The PDK used here is ASAP7 with modified .lib files: the timing, capacitance and power values were changed, while the .lef, .gds and wire RC files are unchanged. All results below are for the modified .lib, and differ from what the original PDK gives.

<file path="config.mk">
export PLATFORM = asap7
export DESIGN_NAME = decode_ctrl_pipe
export DESIGN_NICKNAME = d
export VERILOG_FILES = /design/src/rtl/decode_pkg.sv /design/src/rtl/decode_ctrl_pipe_logic.sv /design/src/rtl/decode_ctrl_pipe.sv
export SDC_FILE = /design/constraint.sdc
export NUM_CORES = 1
export LEC_CHECK = 0
export BUFFER_PORTS_ARGS = -buffer_cell BUFx2_ASAP7_75t_R
export CORE_ASPECT_RATIO = 0.8
export CORE_MARGIN = 2.5
export CORE_UTILIZATION = 48
export CORNER = WC
export CTS_BUF_LIST = BUFx16f_ASAP7_75t_R
export CTS_CLUSTER_SIZE = 10
export DETAILED_ROUTE_END_ITERATION = 8
export GPL_TIMING_DRIVEN = 0
export PLACE_DENSITY = 0.78
export SYNTH_ARGS = -nofsm -noshare
export SYNTH_HDL_FRONTEND = slang
export SYNTH_SLANG_ARGS = --single-unit
export WC_NLDM_LIB_FILES = /design/modified/asap7sc7p5t_AO_RVT_SS_nldm_211120.lib /design/modified/asap7sc7p5t_INVBUF_RVT_SS_nldm_220122.lib /design/modified/asap7sc7p5t_OA_RVT_SS_nldm_211120.lib /design/modified/asap7sc7p5t_SIMPLE_RVT_SS_nldm_211120.lib /design/modified/asap7sc7p5t_SEQ_RVT_SS_nldm_220123.lib
</file>
<file path="constraint.sdc">
# times in ps, capacitances in fF
create_clock -name clk -period 320 [get_ports clk]
set_input_delay 48 -clock clk [delete_from_list [all_inputs] [get_ports clk]]
set_output_delay 48 -clock clk [all_outputs]
set_load 5 [all_outputs]
</file>
<file path="src/rtl/decode_pkg.sv">
// -----------------------------------------------------------------------------
// decode_pkg
// Shared definitions for the registered RV32I/M decode controller:
//   - RV32 major opcodes handled by the decoder
//   - store-size encodings carried on out_mem_store_type
//   - func7 values that select base, alternate (SUB/SRA) and M-extension ops
//   - ctrl_t, the control bundle held in the ID/EX slot, and its reset value
// -----------------------------------------------------------------------------
package decode_pkg;

    localparam logic [6:0] OP_R      = 7'b0110011;
    localparam logic [6:0] OP_IMM    = 7'b0010011;
    localparam logic [6:0] OP_LOAD   = 7'b0000011;
    localparam logic [6:0] OP_STORE  = 7'b0100011;
    localparam logic [6:0] OP_BRANCH = 7'b1100011;
    localparam logic [6:0] OP_JAL    = 7'b1101111;
    localparam logic [6:0] OP_JALR   = 7'b1100111;
    localparam logic [6:0] OP_LUI    = 7'b0110111;
    localparam logic [6:0] OP_AUIPC  = 7'b0010111;

    localparam logic [1:0] ST_B    = 2'b00;
    localparam logic [1:0] ST_H    = 2'b01;
    localparam logic [1:0] ST_W    = 2'b10;
    localparam logic [1:0] ST_NONE = 2'b11;

    localparam logic [6:0] F7_BASE   = 7'b0000000;
    localparam logic [6:0] F7_ALT    = 7'b0100000;
    localparam logic [6:0] F7_MULDIV = 7'b0000001;

    typedef struct packed {
        logic       alu_src;
        logic       mem_write;
        logic [2:0] mem_load_type;
        logic [1:0] mem_store_type;
        logic       wb_load;
        logic       wb_reg_file;
        logic       m_type;
        logic       branch;
        logic       jal;
        logic       jalr;
        logic [4:0] rd;
        logic [4:0] rs1;
        logic [4:0] rs2;
        logic       invalid;
    } ctrl_t;

    // Idle bundle: everything off, and "no write" on the store-size field.
    localparam ctrl_t CTRL_RESET = '{
        alu_src:        1'b0,
        mem_write:      1'b0,
        mem_load_type:  3'b000,
        mem_store_type: ST_NONE,
        wb_load:        1'b0,
        wb_reg_file:    1'b0,
        m_type:         1'b0,
        branch:         1'b0,
        jal:            1'b0,
        jalr:           1'b0,
        rd:             5'd0,
        rs1:            5'd0,
        rs2:            5'd0,
        invalid:        1'b0
    };

endpackage

</file>
<file path="src/rtl/decode_ctrl_pipe_logic.sv">
// -----------------------------------------------------------------------------
// decode_logic
// Purely combinational RV32I/M instruction decoder.
//   instr    in  32  instruction word
//   ctrl     out     decoded control bundle (ctrl_t), including invalid flag
//   uses_rs1 out  1  instruction reads rs1 (R, I-ALU, load, store, branch, JALR)
//   uses_rs2 out  1  instruction reads rs2 (R, store, branch)
// Parameters:
//   M_EXT  1 = accept MUL/DIV (func7=0000001 on OP_R), 0 = flag them illegal
//   STRICT 1 = full func3/func7 legality, 0 = opcode-only legality (+ M_EXT)
// An illegal instruction keeps its branch/jump flags and register fields but
// has every architectural side effect (memory write, writeback, M op) removed.
// -----------------------------------------------------------------------------
module decode_logic
    import decode_pkg::*;
#(
    parameter bit M_EXT  = 1'b1,
    parameter bit STRICT = 1'b1
) (
    input  logic [31:0] instr,
    output ctrl_t       ctrl,
    output logic        uses_rs1,
    output logic        uses_rs2
);

    logic [6:0] opcode;
    logic [6:0] func7;
    logic [2:0] func3;
    logic       strict_ok;
    logic       base_ok;
    logic       writes_rd;
    logic       legal;

    assign opcode = instr[6:0];
    assign func3  = instr[14:12];
    assign func7  = instr[31:25];

    always_comb begin
        // NOTE: every output and temporary gets a default before the case, so
        // no opcode path can leave one unassigned and infer a latch.
        ctrl          = CTRL_RESET;
        ctrl.rd       = instr[11:7];
        ctrl.rs1      = instr[19:15];
        ctrl.rs2      = instr[24:20];
        uses_rs1      = 1'b0;
        uses_rs2      = 1'b0;
        writes_rd     = 1'b0;
        strict_ok     = 1'b0;
        base_ok       = 1'b1;

        case (opcode)
            OP_R: begin
                uses_rs1    = 1'b1;
                uses_rs2    = 1'b1;
                writes_rd   = 1'b1;
                ctrl.m_type = (func7 == F7_MULDIV);
                base_ok     = (func7 != F7_MULDIV) || M_EXT;
                strict_ok   = (func7 == F7_BASE)
                           || (func7 == F7_ALT && (func3 == 3'b000 || func3 == 3'b101))
                           || (func7 == F7_MULDIV && M_EXT);
            end
            OP_IMM: begin
                uses_rs1     = 1'b1;
                writes_rd    = 1'b1;
                ctrl.alu_src = 1'b1;
                // Only the shift immediates carry a func7 field.
                case (func3)
                    3'b001:  strict_ok = (func7 == F7_BASE);
                    3'b101:  strict_ok = (func7 == F7_BASE) || (func7 == F7_ALT);
                    default: strict_ok = 1'b1;
                endcase
            end
            OP_LOAD: begin
                uses_rs1           = 1'b1;
                writes_rd          = 1'b1;
                ctrl.alu_src       = 1'b1;
                ctrl.wb_load       = 1'b1;
                ctrl.mem_load_type = func3;
                strict_ok = func3 inside {3'b000, 3'b001, 3'b010, 3'b100, 3'b101};
            end
            OP_STORE: begin
                uses_rs1            = 1'b1;
                uses_rs2            = 1'b1;
                ctrl.alu_src        = 1'b1;
                ctrl.mem_write      = 1'b1;
                ctrl.mem_store_type = func3[1:0];
                strict_ok = func3 inside {3'b000, 3'b001, 3'b010};
            end
            OP_BRANCH: begin
                uses_rs1    = 1'b1;
                uses_rs2    = 1'b1;
                ctrl.branch = 1'b1;
                strict_ok   = !(func3 inside {3'b010, 3'b011});
            end
            OP_JAL: begin
                writes_rd = 1'b1;
                ctrl.jal  = 1'b1;
                strict_ok = 1'b1;
            end
            OP_JALR: begin
                uses_rs1     = 1'b1;
                writes_rd    = 1'b1;
                ctrl.alu_src = 1'b1;
                ctrl.jalr    = 1'b1;
                strict_ok    = (func3 == 3'b000);
            end
            OP_LUI, OP_AUIPC: begin
                writes_rd    = 1'b1;
                ctrl.alu_src = 1'b1;
                strict_ok    = 1'b1;
            end
            default: begin
                base_ok = 1'b0;
            end
        endcase

        legal            = STRICT ? strict_ok : base_ok;
        ctrl.wb_reg_file = writes_rd && (ctrl.rd != 5'd0);

        if (!legal) begin
            ctrl.invalid        = 1'b1;
            ctrl.mem_write      = 1'b0;
            ctrl.wb_load        = 1'b0;
            ctrl.wb_reg_file    = 1'b0;
            ctrl.m_type         = 1'b0;
            ctrl.mem_store_type = ST_NONE;
        end
    end

endmodule

</file>
<file path="src/rtl/decode_ctrl_pipe.sv">
// -----------------------------------------------------------------------------
// decode_ctrl_pipe
// Registered RV32I/M decode stage: decodes the IF/ID instruction and holds the
// control bundle in the ID/EX slot behind a valid/ready handshake.
//   clk, rst_n         clock, synchronous active-low reset
//   in_valid/in_ready  IF/ID handshake, in_instr is the instruction word
//   flush              kill the held bundle, refuse input this cycle
//   out_valid/out_ready ID/EX handshake for the out_* control bundle
//   hazard_stall       load-use stall active (in_valid blocked by a load)
//   illegal_count      saturating count of illegal bundles consumed by EX
// Parameters: M_EXT, STRICT (passed to decode_logic), CNT_W (counter width).
// Build option: define DECODE_ILLEGAL_CNT_EN to build the illegal-instruction
// counter; without it illegal_count is tied to zero.
// -----------------------------------------------------------------------------
module decode_ctrl_pipe
    import decode_pkg::*;
#(
    parameter bit M_EXT  = 1'b1,
    parameter bit STRICT = 1'b1,
    parameter int CNT_W  = 16
) (
    input  logic             clk,
    input  logic             rst_n,
    input  logic             in_valid,
    output logic             in_ready,
    input  logic [31:0]      in_instr,
    input  logic             flush,
    output logic             out_valid,
    input  logic             out_ready,
    output logic             out_alu_src,
    output logic             out_mem_write,
    output logic [2:0]       out_mem_load_type,
    output logic [1:0]       out_mem_store_type,
    output logic             out_wb_load,
    output logic             out_wb_reg_file,
    output logic             out_m_type,
    output logic             out_branch,
    output logic             out_jal,
    output logic             out_jalr,
    output logic [4:0]       out_rd,
    output logic [4:0]       out_rs1,
    output logic [4:0]       out_rs2,
    output logic             out_invalid,
    output logic             hazard_stall,
    output logic [CNT_W-1:0] illegal_count
);

    ctrl_t dec;
    logic  uses_rs1;
    logic  uses_rs2;
    ctrl_t ctrl_d, ctrl_q;
    logic  valid_d, valid_q;
    logic  load_use;
    logic  accept;

    decode_logic #(
        .M_EXT  (M_EXT),
        .STRICT (STRICT)
    ) u_decode (
        .instr    (in_instr),
        .ctrl     (dec),
        .uses_rs1 (uses_rs1),
        .uses_rs2 (uses_rs2)
    );

    // The held bundle is a load whose result the incoming instruction needs;
    // x0 is never a real dependency.
    assign load_use = valid_q && ctrl_q.wb_load && (ctrl_q.rd != 5'd0)
                   && ((uses_rs1 && dec.rs1 == ctrl_q.rd)
                    || (uses_rs2 && dec.rs2 == ctrl_q.rd));

    assign hazard_stall = in_valid && load_use;
    assign in_ready     = !flush && !load_use && (!valid_q || out_ready);
    assign accept       = in_valid && in_ready;

    // Slot update: flush beats a new load, which beats a plain drain. A drain
    // during a load-use cycle leaves the slot empty, which is the bubble.
    always_comb begin
        valid_d = valid_q;
        ctrl_d  = ctrl_q;
        if (flush) begin
            valid_d = 1'b0;
        end else if (accept) begin
            valid_d = 1'b1;
            ctrl_d  = dec;
        end else if (out_ready) begin
            valid_d = 1'b0;
        end
    end

    always_ff @(posedge clk) begin
        // NOTE: state is written with <= so every flop samples the pre-edge
        // values together; the reset branch restores the full bundle.
        if (!rst_n) begin
            valid_q <= 1'b0;
            ctrl_q  <= CTRL_RESET;
        end else begin
            valid_q <= valid_d;
            ctrl_q  <= ctrl_d;
        end
    end

`ifdef DECODE_ILLEGAL_CNT_EN
    logic [CNT_W-1:0] illegal_count_d, illegal_count_q;
    logic             retire_illegal;

    // A bundle flushed in the same cycle never reaches EX, so it is not counted.
    assign retire_illegal = valid_q && out_ready && ctrl_q.invalid && !flush;

    always_comb begin
        illegal_count_d = illegal_count_q;
        if (retire_illegal && (illegal_count_q != {CNT_W{1'b1}})) begin
            illegal_count_d = illegal_count_q + CNT_W'(1);
        end
    end

    always_ff @(posedge clk) begin
        if (!rst_n) begin
            illegal_count_q <= '0;
        end else begin
            illegal_count_q <= illegal_count_d;
        end
    end

    assign illegal_count = illegal_count_q;
`else
    assign illegal_count = '0;
`endif

    assign out_valid          = valid_q;
    assign out_alu_src        = ctrl_q.alu_src;
    assign out_mem_write      = ctrl_q.mem_write;
    assign out_mem_load_type  = ctrl_q.mem_load_type;
    assign out_mem_store_type = ctrl_q.mem_store_type;
    assign out_wb_load        = ctrl_q.wb_load;
    assign out_wb_reg_file    = ctrl_q.wb_reg_file;
    assign out_m_type         = ctrl_q.m_type;
    assign out_branch         = ctrl_q.branch;
    assign out_jal            = ctrl_q.jal;
    assign out_jalr           = ctrl_q.jalr;
    assign out_rd             = ctrl_q.rd;
    assign out_rs1            = ctrl_q.rs1;
    assign out_rs2            = ctrl_q.rs2;
    assign out_invalid        = ctrl_q.invalid;

endmodule

</file>
<file path="asap7_excerpts/config.mk">
# Some lines of asap7/config.mk
# The design's config.mk overrides what is set with ?=.
export DONT_USE_CELLS          = *x1p*_ASAP7* *xp*_ASAP7*
export DONT_USE_CELLS          += SDF* ICG*
export IO_PLACER_H             ?= M4
export IO_PLACER_V             ?= M5
export PLACE_DENSITY ?= 0.60
export MIN_ROUTING_LAYER       ?= M2
export MIN_CLK_ROUTING_LAYER   ?= M4
export MAX_ROUTING_LAYER       ?= M7
</file>
<file path="asap7_excerpts/tech.lef">
# Some lines of asap7/lef/asap7_tech_1x_201209.lef
LAYER M2
  TYPE ROUTING ;
  DIRECTION HORIZONTAL ;
  WIDTH 0.018 ;
  PITCH 0.045 0.036 ;
END M2
LAYER M3
  TYPE ROUTING ;
  DIRECTION VERTICAL ;
  PITCH 0.036 ;
  WIDTH 0.018 ;
END M3
LAYER M4
  TYPE ROUTING ;
  DIRECTION HORIZONTAL ;
  PITCH 0.048 ;
  WIDTH 0.024 ;
END M4
LAYER M5
  TYPE ROUTING ;
  DIRECTION VERTICAL ;
  PITCH 0.048 ;
  WIDTH 0.024 ;
END M5
LAYER M6
  TYPE ROUTING ;
  DIRECTION HORIZONTAL ;
  PITCH 0.064 ;
  WIDTH 0.032 ;
END M6
LAYER M7
  TYPE ROUTING ;
  DIRECTION VERTICAL ;
  PITCH 0.064 ;
  WIDTH 0.032 ;
  TYPE ROUTING ;
  DIRECTION VERTICAL ;
END M7
# Some lines of asap7/lef/asap7sc7p5t_28_R_1x_220121a.lef
SITE asap7sc7p5t
  CLASS CORE ;
  SIZE 0.054 BY 0.270 ;
END asap7sc7p5t
</file>
<file path="asap7_excerpts/setRC.tcl">
# Some lines of asap7/setRC.tcl
# kohm/um and fF/um, for estimates until the routed wires are extracted.
set_layer_rc -layer M2 -resistance 4.62311E-02 -capacitance 1.84542E-01
set_layer_rc -layer M3 -resistance 3.63251E-02 -capacitance 1.53955E-01
set_layer_rc -layer M4 -resistance 2.03083E-02 -capacitance 1.89434E-01
set_layer_rc -layer M5 -resistance 1.93005E-02 -capacitance 1.71593E-01
set_layer_rc -layer M6 -resistance 1.18619E-02 -capacitance 1.76146E-01
set_layer_rc -layer M7 -resistance 1.25311E-02 -capacitance 1.47030E-01
set_wire_rc -signal -resistance 3.23151E-02 -capacitance 1.73323E-01
set_wire_rc -clock -resistance 5.13971E-02 -capacitance 1.44549E-01
</file>
<file path="asap7_excerpts/modified/cells.lib">
/* modified .lib (not the original values) */
/* An excerpt, not the whole library; the values are the modified ones that the flow read. Cells:
   for some kinds of gate, the type with the most total area after synthesis of the first run. Some
   cells of the worst setup path after synthesis of the first run are included. Delay tables are
   given for some arcs of that path, cut to the rows and columns near its slews and loads. The other
   tables are samples, cut to their first index points. Units and nominal conditions, the same in
   each file, are given once. Everything else is left out. */
/* /design/modified/asap7sc7p5t_AO_RVT_SS_nldm_211120.lib (modified) */
library (asap7sc7p5t_AO_RVT_SS_nldm_211120) {
  delay_model : table_lookup;
  capacitive_load_unit (1,ff);
  leakage_power_unit : "1pW";
  time_unit : "1ps";
  voltage_unit : "1V";
  nom_voltage : 0.63;
  lu_table_template (delay_template_7x7_x1) {
    variable_1 : input_net_transition;
    variable_2 : total_output_net_capacitance;
  }
  power_lut_template (power_template_7x7_x1) {
    variable_1 : input_transition_time;
    variable_2 : total_output_net_capacitance;
  }
  cell (AOI211x1_ASAP7_75t_R) {
    area : 0.17496;
    leakage_power () {
      value : 2357.87;
    }
    pin (Y) {
      direction : output;
      function : "(!A1 * !B * !C) + (!A2 * !B * !C)";
      max_capacitance : 46.08;
      timing () {
        related_pin : "A1";
        timing_sense : negative_unate;
        timing_type : combinational;
        cell_rise (delay_template_7x7_x1) {
          index_1 ("5, 10, 20");
          index_2 ("0.72, 1.44");
          values ( \
            "16.3012, 21.9928", \
            "17.4565, 23.1526", \
            "19.2926, 25.0243" \
          );
        }
      }
      internal_power () {
        related_pin : "C";
        when : "(!A1 * !A2 * !B)";
        rise_power (power_template_7x7_x1) {
          index_1 ("5, 10, 20");
          index_2 ("0.72, 1.44");
          values ( \
            "0.129779, 0.131169", \
            "0.127077, 0.128628", \
            "0.124198, 0.125409" \
          );
        }
      }
    }
    pin (A1) {
      direction : input;
      capacitance : 0.753124;
    }
    pin (A2) {
      direction : input;
      capacitance : 0.834433;
    }
    pin (B) {
      direction : input;
      capacitance : 0.811915;
    }
    pin (C) {
      direction : input;
      capacitance : 0.895365;
    }
  }
}
/* /design/modified/asap7sc7p5t_INVBUF_RVT_SS_nldm_220122.lib (modified) */
library (asap7sc7p5t_INVBUF_RVT_SS_nldm_211120) {
  lu_table_template (delay_template_7x7_x1) {
    variable_1 : input_net_transition;
    variable_2 : total_output_net_capacitance;
  }
  cell (BUFx2_ASAP7_75t_R) {
    area : 0.0729;
    leakage_power () {
      value : 2564.82;
    }
    pin (Y) {
      direction : output;
      function : "A";
      max_capacitance : 92.16;
      timing () {
        related_pin : "A";
        timing_sense : positive_unate;
        timing_type : combinational;
        cell_rise (delay_template_7x7_x1) {
          index_1 ("5, 10, 20");
          index_2 ("1.44, 2.88, 5.76");
          values ( \
            "17.085, 20.7934, 27.5558", \
            "18.4129, 22.1379, 28.8308", \
            "20.9279, 24.6193, 31.3879" \
          );
        }
      }
    }
    pin (A) {
      direction : input;
      capacitance : 0.41533;
    }
  }
  cell (INVx1_ASAP7_75t_R) {
    area : 0.04374;
    leakage_power () {
      value : 954.663;
    }
    pin (Y) {
      direction : output;
      function : "!A";
      max_capacitance : 46.08;
      timing () {
        related_pin : "A";
        timing_sense : negative_unate;
        timing_type : combinational;
        cell_rise (delay_template_7x7_x1) {
          index_1 ("20, 40");
          index_2 ("2.88, 5.76");
          values ( \
            "27.2635, 44.3642", \
            "34.3224, 51.4725" \
          );
        }
      }
    }
    pin (A) {
      direction : input;
      capacitance : 0.578766;
    }
  }
}
/* /design/modified/asap7sc7p5t_OA_RVT_SS_nldm_211120.lib (modified) */
library (asap7sc7p5t_OA_RVT_SS_nldm_211120) {
  lu_table_template (delay_template_7x7_x1) {
    variable_1 : input_net_transition;
    variable_2 : total_output_net_capacitance;
  }
  power_lut_template (power_template_7x7_x1) {
    variable_1 : input_transition_time;
    variable_2 : total_output_net_capacitance;
  }
  cell (OA211x2_ASAP7_75t_R) {
    area : 0.11664;
    leakage_power () {
      value : 3501.76;
    }
    pin (Y) {
      direction : output;
      function : "(A1 * B * C) + (A2 * B * C)";
      max_capacitance : 92.16;
      timing () {
        related_pin : "A1";
        timing_sense : positive_unate;
        timing_type : combinational;
        cell_rise (delay_template_7x7_x1) {
          index_1 ("5, 10, 20");
          index_2 ("1.44, 2.88");
          values ( \
            "41.6173, 48.7942", \
            "43.1435, 50.3029", \
            "46.401, 53.5812" \
          );
        }
      }
      internal_power () {
        related_pin : "C";
        when : "(!A1 * A2 * B)";
        rise_power (power_template_7x7_x1) {
          index_1 ("5, 10");
          index_2 ("1.44, 2.88");
          values ( \
            "0.102385, 0.105068", \
            "0.101903, 0.104594" \
          );
        }
      }
    }
    pin (A1) {
      direction : input;
      capacitance : 0.407266;
    }
    pin (A2) {
      direction : input;
      capacitance : 0.433263;
    }
    pin (B) {
      direction : input;
      capacitance : 0.328448;
    }
    pin (C) {
      direction : input;
      capacitance : 0.33764;
    }
  }
}
/* /design/modified/asap7sc7p5t_SIMPLE_RVT_SS_nldm_211120.lib (modified) */
library (asap7sc7p5t_SIMPLE_RVT_SS_nldm_211120) {
  lu_table_template (delay_template_7x7_x1) {
    variable_1 : input_net_transition;
    variable_2 : total_output_net_capacitance;
  }
  cell (AND2x2_ASAP7_75t_R) {
    area : 0.08748;
    leakage_power () {
      value : 3590.95;
    }
    pin (Y) {
      direction : output;
      function : "(A * B)";
      max_capacitance : 92.16;
    }
    pin (A) {
      direction : input;
      capacitance : 0.451971;
    }
    pin (B) {
      direction : input;
      capacitance : 0.495292;
    }
  }
  cell (AND3x1_ASAP7_75t_R) {
    area : 0.08748;
    pin (Y) {
      direction : output;
      function : "(A * B * C)";
      max_capacitance : 46.08;
      timing () {
        related_pin : "C";
        timing_sense : positive_unate;
        timing_type : combinational;
        cell_rise (delay_template_7x7_x1) {
          index_1 ("40, 80");
          index_2 ("1.44, 2.88, 5.76");
          values ( \
            "57.9658, 70.5383, 93.8845", \
            "65.681, 78.5905, 102.184" \
          );
        }
      }
    }
    pin (A) {
      direction : input;
      capacitance : 0.554155;
    }
    pin (B) {
      direction : input;
      capacitance : 0.516244;
    }
    pin (C) {
      direction : input;
      capacitance : 0.515446;
    }
  }
  cell (AND4x1_ASAP7_75t_R) {
    area : 0.10206;
    pin (Y) {
      direction : output;
      function : "(A * B * C * D)";
      max_capacitance : 46.08;
      timing () {
        related_pin : "B";
        timing_sense : positive_unate;
        timing_type : combinational;
        cell_rise (delay_template_7x7_x1) {
          index_1 ("40, 80");
          index_2 ("0.72, 1.44, 2.88");
          values ( \
            "60.7058, 68.6301, 82.1025", \
            "70.8048, 79.0327, 92.8436" \
          );
        }
      }
    }
    pin (A) {
      direction : input;
      capacitance : 0.558592;
    }
    pin (B) {
      direction : input;
      capacitance : 0.51605;
    }
    pin (C) {
      direction : input;
      capacitance : 0.512382;
    }
    pin (D) {
      direction : input;
      capacitance : 0.531746;
    }
  }
  cell (NAND2x1_ASAP7_75t_R) {
    area : 0.08748;
    leakage_power () {
      value : 1580.85;
    }
    pin (Y) {
      direction : output;
      function : "(!A) + (!B)";
      max_capacitance : 46.08;
      timing () {
        related_pin : "A";
        timing_sense : negative_unate;
        timing_type : combinational;
        cell_rise (delay_template_7x7_x1) {
          index_1 ("5, 10");
          index_2 ("0.72, 1.44");
          values ( \
            "11.0202, 14.5146", \
            "12.2307, 15.7551" \
          );
        }
      }
    }
    pin (A) {
      direction : input;
      capacitance : 0.841658;
    }
    pin (B) {
      direction : input;
      capacitance : 0.841244;
    }
  }
  cell (NOR2x1_ASAP7_75t_R) {
    area : 0.08748;
    leakage_power () {
      value : 1880.02;
    }
    pin (Y) {
      direction : output;
      function : "(!A * !B)";
      max_capacitance : 46.08;
      timing () {
        related_pin : "A";
        timing_sense : negative_unate;
        timing_type : combinational;
        cell_rise (delay_template_7x7_x1) {
          index_1 ("5, 10, 20");
          index_2 ("0.72, 1.44, 2.88");
          values ( \
            "10.7374, 14.318, 21.401", \
            "11.9941, 15.6013, 22.7134", \
            "14.1697, 17.8038, 24.9592" \
          );
        }
      }
    }
    pin (A) {
      direction : input;
      capacitance : 0.883793;
    }
    pin (B) {
      direction : input;
      capacitance : 0.898315;
    }
  }
  cell (OR4x1_ASAP7_75t_R) {
    area : 0.10206;
    leakage_power () {
      value : 1580.41;
    }
    pin (Y) {
      direction : output;
      function : "(A) + (B) + (C) + (D)";
      max_capacitance : 46.08;
      timing () {
        related_pin : "A";
        timing_sense : positive_unate;
        timing_type : combinational;
        cell_rise (delay_template_7x7_x1) {
          index_1 ("5, 10");
          index_2 ("0.72, 1.44, 2.88");
          values ( \
            "16.4332, 20.5931, 28.5626", \
            "18.0307, 22.1914, 30.2042" \
          );
        }
      }
    }
    pin (A) {
      direction : input;
      capacitance : 0.626006;
    }
    pin (B) {
      direction : input;
      capacitance : 0.576164;
    }
    pin (C) {
      direction : input;
      capacitance : 0.571614;
    }
    pin (D) {
      direction : input;
      capacitance : 0.593189;
    }
  }
  cell (TIELOx1_ASAP7_75t_R) {
    area : 0.04374;
    leakage_power () {
      value : 1.96633;
    }
    pin (L) {
      direction : output;
      function : "0";
    }
  }
  cell (XOR2x2_ASAP7_75t_R) {
    area : 0.16038;
    leakage_power () {
      value : 6517.23;
    }
    pin (Y) {
      direction : output;
      function : "(A * !B) + (!A * B)";
      max_capacitance : 92.16;
      timing () {
        related_pin : "A";
        timing_sense : positive_unate;
        timing_type : combinational;
        when : "!B";
        cell_rise (delay_template_7x7_x1) {
          index_1 ("5, 10, 20");
          index_2 ("1.44, 2.88");
          values ( \
            "31.4247, 37.2331", \
            "32.8103, 38.6063", \
            "35.1973, 40.9931" \
          );
        }
      }
    }
    pin (A) {
      direction : input;
      capacitance : 0.957398;
    }
    pin (B) {
      direction : input;
      capacitance : 1.01831;
    }
  }
}
/* /design/modified/asap7sc7p5t_SEQ_RVT_SS_nldm_220123.lib (modified) */
library (asap7sc7p5t_SEQ_RVT_SS_nldm_220123) {
  lu_table_template (delay_template_7x7) {
    variable_1 : input_net_transition;
    variable_2 : total_output_net_capacitance;
  }
  power_lut_template (passive_power_template_7x1) {
    variable_1 : input_transition_time;
  }
  cell (DFFHQNx1_ASAP7_75t_R) {
    area : 0.2916;
    leakage_power () {
      value : 6642.79;
    }
    pin (QN) {
      direction : output;
      function : "IQN";
      max_capacitance : 46.08;
      timing () {
        related_pin : "CLK";
        timing_sense : non_unate;
        timing_type : rising_edge;
        cell_fall (delay_template_7x7) {
          index_1 ("5, 10");
          index_2 ("0.72, 1.44, 2.88");
          values ( \
            "51.7075, 57.9386, 67.7471", \
            "53.0672, 59.2951, 69.1133" \
          );
        }
      }
    }
    pin (CLK) {
      direction : input;
      capacitance : 0.415373;
      internal_power () {
        when : "(!D * !QN)";
        fall_power (passive_power_template_7x1) {
          index_1 ("5, 10, 20");
          values ( \
            "0.311398, 0.309947, 0.30712" \
          );
        }
      }
    }
    pin (D) {
      direction : input;
      capacitance : 0.487995;
    }
    ff (IQN,IQNN) {
      clocked_on : "CLK";
      next_state : "!D";
    }
  }
}
</file>
# results with the modified .lib
---- Cells and area after synthesis of the first run, for the excerpt's cell types ----
instances and area
  cell type                      count  area of all instances (µm²)
  DFFHQNx1                       30     8.748
  OA211x2                        30     3.499
  AOI211x1                       19     3.324
  INVx1                          55     2.406
  BUFx2                          29     2.114
  XOR2x2                         12     1.925
  AND2x2                         15     1.312
  AND3x1                         10     0.875
  NAND2x1                        9      0.787
  AND4x1                         6      0.612
  OR4x1                          5      0.510
  NOR2x1                         5      0.437
  TIELOx1                        1      0.044
  types not in the excerpt (17)  58     7.334
  total                          284    33.928

---- Worst setup path after synthesis of the first run, arc by arc ----
Ideal clock, no wire load.
launch
  kind .................................... register to output
  launch clock arrival .................... 0.0 ps
arc by arc
  cell type  timing arc  transitions  input transition (ps)  fanout  load (fF)  arc delay (ps)
  DFFHQNx1   CLK->QN     rise->fall   0.0                    4       2.45       63.4
  INVx1      A->Y        fall->rise   37.9                   2       5.52       49.3
  AND4x1     B->Y        rise->rise   77.7                   2       1.45       78.5
  AND3x1     C->Y        rise->rise   42.6                   3       1.86       62.2
  AND3x1     C->Y        rise->rise   44.1                   1       5.00       88.6
at the end point
  arrival ................................. 341.9 ps
  data required time ...................... 272.0 ps
  path slack .............................. -69.9 ps

# results with the modified .lib
==> results of run 1 <==
[critical path: cells and delay by family, from the launching register on]
family / cells / cell delay, ps
xor gates and xnor gates: 1 / 47
DFF: 1 / 73
AOI/OAI and AO/OA: 1 / 34
and+or+nand+nor: 2 / 103
buffers and inverters: 2 / 47
[sequential cells by signal, summed over array words and instances, names as in the netlist, 2 cells and up]
register,count
out_rd,5
out_mem_load_type,3
out_rs1,5
out_mem_store_type,2
out_rs2,5
[power breakdown]
group / switching (uW) / internal, uW
combinational: 47.9 / 35.4
clock: 36.2 / 62.7
sequential: 3.17 / 65.5
total: 87.3 / 164
[layer usage]
layer,global-route usage (%),wire (um)
M7,0,0
M6,0,0
M5,3.259,84
M4,3.645,150
M3,11.13,402
M2,13.03,337
[cell usage after synthesis, drive strengths merged (5+ instances only)]
cell,instances
NAND2,9
AOI211,19
AND5,8
AND2,15
OA211,30
INV,56
BUF,36
AND3,10
AO21,13
DFFHQN,30
OR4,5
AND4,6
NOR2,5
XOR2,12
[per-stage QoR]
step	cells	setup TNS, ps	hold WS, ps	total power, uW	cell area (um2)
floorplan	299	-605.9	60.64	125.4	35.05
global route	449	-1476	44.71	259.1	46.39
finish	449	-1304	44.02	251.8	46.39
CTS	445	-1133	43.71	249.1	46.01
detailed placement	414	-1429	81.74	141.0	41.07
global placement	414	-1369	82.11	140.3	41.07
[cell type report]
class	instances	area, um2
sequential	30	8.748
multi-input combinational	161	20.37
tap	54	1.575
clock inverter	3	0.1458
fill	348	21.71
clock buffer	5	1.604
tie	16	0.6998
buffer	35	3.499
inverter	56	2.508
timing repair buffer	89	7.246
[worst max-delay path by stage]
stage / to / slack, ps / cells after the start
after global routing: in_ready / -79 / 7
final: hazard_stall / -70 / 6
after floorplan: out_valid / -36 / 7
after global placement: hazard_stall / -66 / 6
after detailed placement: hazard_stall / -67 / 6
after CTS: hazard_stall / -66 / 5
[kinds of logic after synthesis]
kind of cell,count (synthesis),synth area share (%)
compound gates,80,32.66
xor+xnor,12,5.673
buf+inv,92,16.24
flops,30,25.78
other cells,1,0.1289
simple gates,69,19.51
[repair_timing]
action,CTS,global route
pin swaps,25,12
setup buffers,22,4
setup endpoints to repair,32,32
cloned,2,0
resized for setup,24,1
==> impl_metrics.toml, run 1 <==
[sta]
finalSetupViolations = 32
worst_pin_slew_ps = 130.2
fin_crit_sh_pct = 121.8
finClkSkew_ps = 1.484
max_freq_mhz = 2565
hold_viol_final = 0
setup_ws_ps = -69.91
fin_crit_ps = 389.9
drv_slew = 0
max_slew_margin_pct = 59.30
rsz0062_at_grt = "true"

[detailed_routing]
ant_nets = 0
first_iter_violations = 107
wl_per_cell_um = 2.169
vias_per_cell = 6.624
drc_errors = 0
dr.pass1.iters = 4
wl_um = 974
vias = 2974

[floorplanning]
core_um2 = 68.10
rows = 27
ios = 85
start_util_pct = 49.82
die_w_um = 14.40
dieArea_um2 = 180.3
die_h_um = 12.52

[hold_path]
hold-path-endpoint = "out_rd[1]"
hp-start = "in_instr[8]"
min_path_cells = 3
hold_class = "input port to flip-flop"

[global_route]
grt_max_degree = 11
grt_pass1_wl_um = 1454
grt_pass1_vias = 2789
globalRouteTotalUtil_pct = 6.316
overflow = 0

[power_and_ir_drop]
worst_ir_drop_vdd_mv = 2.248
p_leak_uw = 0.9645
p_per_area_mw_per_mm2 = 5428

[logic_synthesis]
yosysSeqAreaShare_pct = 25.78
ys_warn_count = 1
synth_area_leaders = "DFFHQNx1, OA211x2, AOI211x1, INVx1, BUFx2"
syn_inst = 284
synth_cell_type_count = 30
netlist_area_um2 = 33.93
synthFlopType = "DFFHQNx1"
synth_largest_area_cell = "DFFHQNx1"
synth_top_cell_area_share_pct = 25.78
async_flop_share_pct = 0
avgSynthCellArea_um2 = 0.1195
synth-seq-cells = 30

[outcome]
status = "finished with violations"
violations = "negative setup slack"

[setup_path]
cp_slowest_cell = "DFFHQNx1"
cp.arrival_ps = 342
r2r_cells = 7
reg2reg_from = "out_rd[2]"
r2r-end = "out_wb_reg_file"
rrSetupSlack_ps = -49
startpoint = "out_rd[2]"
slowest_delay_ps = 73
end_kind = "output port"
worstPathMaxFanout = 4
start_kind = "flip-flop"
crit_type = "flip-flop to output port"
crit_path_cell_trace = "BUFx3, XOR2x2, AND4x1, AO21x2, AND3x4, BUFx6f"
required_ps = 272

[clocking]
path_clk_slew_ps = 9
clk-insertion-delay-late_ps = 36
cts_max_level = 2
cts_tree = "done"
cts_hold_buffers = 0
clock-sinks = 30
clockBufferDepth = 2
clockRootBuffer = "BUFx16f"
cts_buffers = 5

[finish]
final_common_cell = "BUFx2"
nets = 431
diodes = 0
drive_gt1_share_pct = 54.18
utilization_pct = 68.12
area_growth_pct = 36.74
most-common-layout-cells = "BUFx2, INVx1, OA211x2, DFFHQNx1, BUFx3"

[placed_design]
portBuffers = 61
dp_hpwl_um = 747
pre_cts_ws_ps = -67.32
gp_congestion = 0.5329

[job]
drv_cap = 0
No activity file was read; power rests on OpenSTA's default activity.
==> run 2: changes to the inputs <==
REMOVE_ABC_BUFFERS = 1   (was unset)
# results with the modified .lib
==> impl_metrics.toml, run 2 (synthesis gave the netlist of run 1 again) <==
[finish]
drive_gt1_share_pct = 50.80
area_growth_pct = 32.06
diodes = 0
most-common-layout-cells = "BUFx2, INVx1, OA211x2, DFFHQNx1, BUFx3"
final_common_cell = "BUFx2"
utilization_pct = 65.79
multi_input_area_um2 = 21.68
num-fill-cells = 343
seq_area_um2 = 8.748
nets = 411

[setup_path]
start_kind = "flip-flop"
end_kind = "output port"
required_ps = 272
cp.arrival_ps = 338
worstPathMaxFanout = 4
crit_type = "flip-flop to output port"

[sta]
hold_viol_final = 0
fin_crit_ps = 385.9
fin_crit_sh_pct = 120.6
finClkSkew_ps = 1.968
finalSetupViolations = 32
worst_pin_slew_ps = 265.9
max_freq_mhz = 2591
setup_ws_ps = -65.90
tns_ps = -1060
drv_slew = 0
rsz0062_at_grt = "true"
whs_ps = 43.58
max_slew_margin_pct = 16.90

[detailed_routing]
vias_per_cell = 7.091
ant_nets = 0
vias = 3035
dr.pass1.iters = 4
wl_um = 1039
wl_per_cell_um = 2.428
drc_errors = 0
first_iter_violations = 89

[hold_path]
hold_class = "input port to flip-flop"

[floorplanning]
start_util_pct = 49.82
die_w_um = 14.40
die_h_um = 12.52
dieArea_um2 = 180.3
ios = 85
core_um2 = 68.10
rows = 27

[power_and_ir_drop]
p_per_area_mw_per_mm2 = 5491
p_leak_uw = 0.9033
worst_ir_drop_vdd_mv = 2.876

[global_route]
groute.layer.m2.usage_pct = 13.13
busiest_layer = "M2"
globalRouteTotalUtil_pct = 6.841
grtUsagem4_pct = 4.982
grt_pass1_wl_um = 1546
grt_pass1_vias = 2832
grt_max_degree = 28
overflow = 0
m3_usage_pct = 12.91

[outcome]
violations = "negative setup slack"
status = "finished with violations"

[clocking]
cts_hold_buffers = 0
cts_tree = "done"
cts_max_level = 2
clockRootBuffer = "BUFx16f"
cts_buffers = 5
clock-sinks = 30
clk-insertion-delay-late_ps = 36
path_clk_slew_ps = 9
clockBufferDepth = 2

[placed_design]
dp_hpwl_um = 679.4
portBuffers = 68
gp_congestion = 0.5405

[job]
drv_cap = 0
[run 2: cell count changes in the layout (fill, tap and decap cells not counted), sizes merged]
cell	change
AO21	+1
AO31	+3
AOI211	+1
BUF	-28
INV	-1
OR2	+3
[run 2: path summary, 6_finish.rpt]
check                from           end  slack [ps]  cells after the start
max             out_rd[2]  hazard_stall         -66                      6
min          in_instr[11]     out_rd[4]          44                      3
max reg2reg     out_rd[0]    out_rs1[2]         -42                      9
min reg2reg    out_rs2[1]    out_rs2[1]          92                      2
[run 2: layout make-up]
type                       instances  share of cell area, %
tap                               54                  3.514
sequential                        30                  19.52
clock buffer                       5                  3.580
timing repair buffer              96                  17.70
multi-input combinational        169                  48.39
tie                               16                  1.562
inverter                          56                  5.532
clock inverter                     2                 0.1952
[run 2: repair_timing]
action	in CTS	in global routing
endpoints found under the setup margin	32	32
pin swaps	40	6
gates resized for setup	18	5
setup buffers	26	4
cloned	9	0
[run 2: worst max-delay path, cell delays in order, from the launching register on]
cell	delay, ps
DFFHQNx1	67
BUFx3	28
XOR2x2	49
AND4x1	53
AO21x1	31
AND3x1	46
BUFx3	26
[run 2: stage by stage]
step / cell area (um2) / instances / power [uW] / setup WS (ps)
global route: 44.80 / 428 / 254.4 / -76.91
detailed placement: 38.07 / 385 / 135.1 / -183.4
CTS: 44.67 / 427 / 244.9 / -62.83
finish: 44.80 / 428 / 246.0 / -65.90
global placement: 38.07 / 385 / 134.5 / -181.0
floorplan: 31.54 / 263 / 116.2 / -125.3
[run 2: per-layer routing]
layer	share of wire, %	wire, um	vias up
M1	-	-	1151
M2	33	343	1568
M3	44	452	270
M4	17	177	46
M5	6.2	64	0
M6	0	0	0
M7	0	0	-
[run 2: power by group]
group | internal (uW) | switching (uW) | total, uW
combinational | 31.2 | 49.6 | 81.5
clock | 61.9 | 34.4 | 96.3
sequential | 65.5 | 2.60 | 68.3
==> run 3: changes to the inputs <==
CORE_MARGIN = unset   (was 2.5)
# results with the modified .lib
==> impl_metrics.toml, run 3 (synthesis gave the netlist of run 1 again) <==
[clocking]
path_clk_slew_ps = 10
clock-sinks = 30
cts_hold_buffers = 0
cts_buffers = 5
clk-insertion-delay-late_ps = 36
cts_tree = "done"
clockBufferDepth = 2
clockRootBuffer = "BUFx16f"
cts_max_level = 2

[global_route]
grt_pass1_wl_um = 1288
grt_max_degree = 28
globalRouteTotalUtil_pct = 9.383
overflow = 0
grt_pass1_vias = 2807

[floorplanning]
die_w_um = 11.40
die_h_um = 9.519
ios = 85
rows = 27
dieArea_um2 = 108.5
start_util_pct = 49.82
core_um2 = 68.10

[setup_path]
start_kind = "flip-flop"
cp_common_cell = "BUFx3"
cp.arrival_ps = 338
crit_type = "flip-flop to output port"
cp_slowest_cell = "DFFHQNx1"
worstPathMaxFanout = 4
rrSetupSlack_ps = -62
required_ps = 272
end_kind = "output port"
crit_path_cell_trace = "BUFx3, XOR2x2, AND4x1, AO21x1, AND3x1, BUFx3"
slowest_delay_ps = 66

[sta]
max_slew_margin_pct = 12.58
finalSetupViolations = 32
rsz0062_at_grt = "true"
hold_viol_final = 0
setup_ws_ps = -65.98
tns_ps = -1649
fin_crit_ps = 386.0
whs_ps = 42.95
max_freq_mhz = 2591
worst_pin_slew_ps = 279.8
fin_crit_sh_pct = 120.6
finClkSkew_ps = 1.884
drv_slew = 0

[detailed_routing]
wl_m3_um = 384
drc_errors = 0
wl_per_cell_um = 1.978
wl_m4_um = 107
wl_um = 827
first_iter_violations = 68
ant_nets = 0
wl_m2_um = 295
vias_per_cell = 6.964
dr.pass1.iters = 4
vias = 2911

[finish]
utilization_pct = 63.43
num-fill-cells = 378
area_growth_pct = 27.33
nets = 400
diodes = 0
most-common-layout-cells = "BUFx2, INVx1, OA211x2, DFFHQNx1, AOI211x1"
final_common_cell = "BUFx2"
multi_input_area_um2 = 20.60
seq_area_um2 = 8.748
stdcell_area_um2 = 43.20
drive_gt1_share_pct = 49.45

[power_and_ir_drop]
worst_ir_drop_vdd_mv = 2.348
p_per_area_mw_per_mm2 = 5617
switchingPower_uw = 84.98
clkPwrFrac_pct = 40.7
power_frac_comb_pct = 31.1
p_int_uw = 156.8
p_seq_share_pct = 28.2
finalPower_uw = 242.7
p_sw_share_pct = 35.02
p_leak_uw = 0.8577

[job]
drv_cap = 0

[outcome]
violations = "negative setup slack"
status = "finished with violations"

[placed_design]
gp_congestion = 0.5261
portBuffers = 68
place_area_um2 = 38.07
dp_hpwl_um = 543.8

[hold_path]
hold_class = "input port to flip-flop"
[run 3: cell count changes in the layout (fill, tap and decap cells not counted), sizes merged]
cell and delta:
OR2 -3, AO31 -3, BUF -5, INV +1
[run 3: power groups by stage]
stage	Sequential [uW]	Combinational (uW)	Clock [uW]
2_1_floorplan	69.7	46.6	0
3_3_place_gp	70.4	63.6	0
3_5_place_dp	70.5	63.9	0
4_1_cts	68.5	71.4	98.4
5_1_grt	68.8	78.4	101
6_report	68.5	75.4	98.7
[run 3: final cells by class]
type	count	area share (%)
clock inverter	3	0.3375
clock buffer	5	3.712
multi-input combinational	163	47.69
tie	16	1.620
sequential	30	20.25
inverter	56	5.737
tap	54	3.645
timing repair buffer	91	17.01
[run 3: metrics by stage]
step / setup WS, ps / cells
final: -65.98 / 418
after global routing: -71.79 / 418
after CTS: -67.61 / 409
after detailed placement: -176.1 / 385
after global placement: -179.1 / 385
after floorplan: -125.3 / 263
[run 3: path summary, 6_finish.rpt]
path | cells after the start | from | end
hold / removal | 3 | in_instr[8] | out_rd[1]
setup / recovery | 6 | out_rd[2] | hazard_stall
hold reg to reg | 2 | out_rs2[4] | out_rs2[4]
setup reg to reg | 7 | out_rd[0] | out_rd[2]
[run 3: repair_timing]
action	in CTS	in global routing
endpoints found under the setup margin	32	32
pin swaps	7	17
gates resized for setup	9	5
cloned	2	0
setup buffers	14	9
[run 3: routing by layer]
layer | share of wire (%) | GRT usage, % | vias up
M5 | 4.8 | 3.414 | 0
M3 | 46 | 18.08 | 213
M2 | 36 | 20.14 | 1535
M4 | 13 | 4.121 | 45
M1 | - | - | 1118
M6 | 0 | 0 | 0
M7 | 0 | 0 | -
[run 3: critical path, delay by kind of cell, from the launching register on]
kind / cells / cell delay, ps
AOI/OAI and AO/OA: 1 / 30
xor gates and xnor gates: 1 / 49
buffers and inverters: 2 / 54
DFF: 1 / 66
and+or+nand+nor: 2 / 101
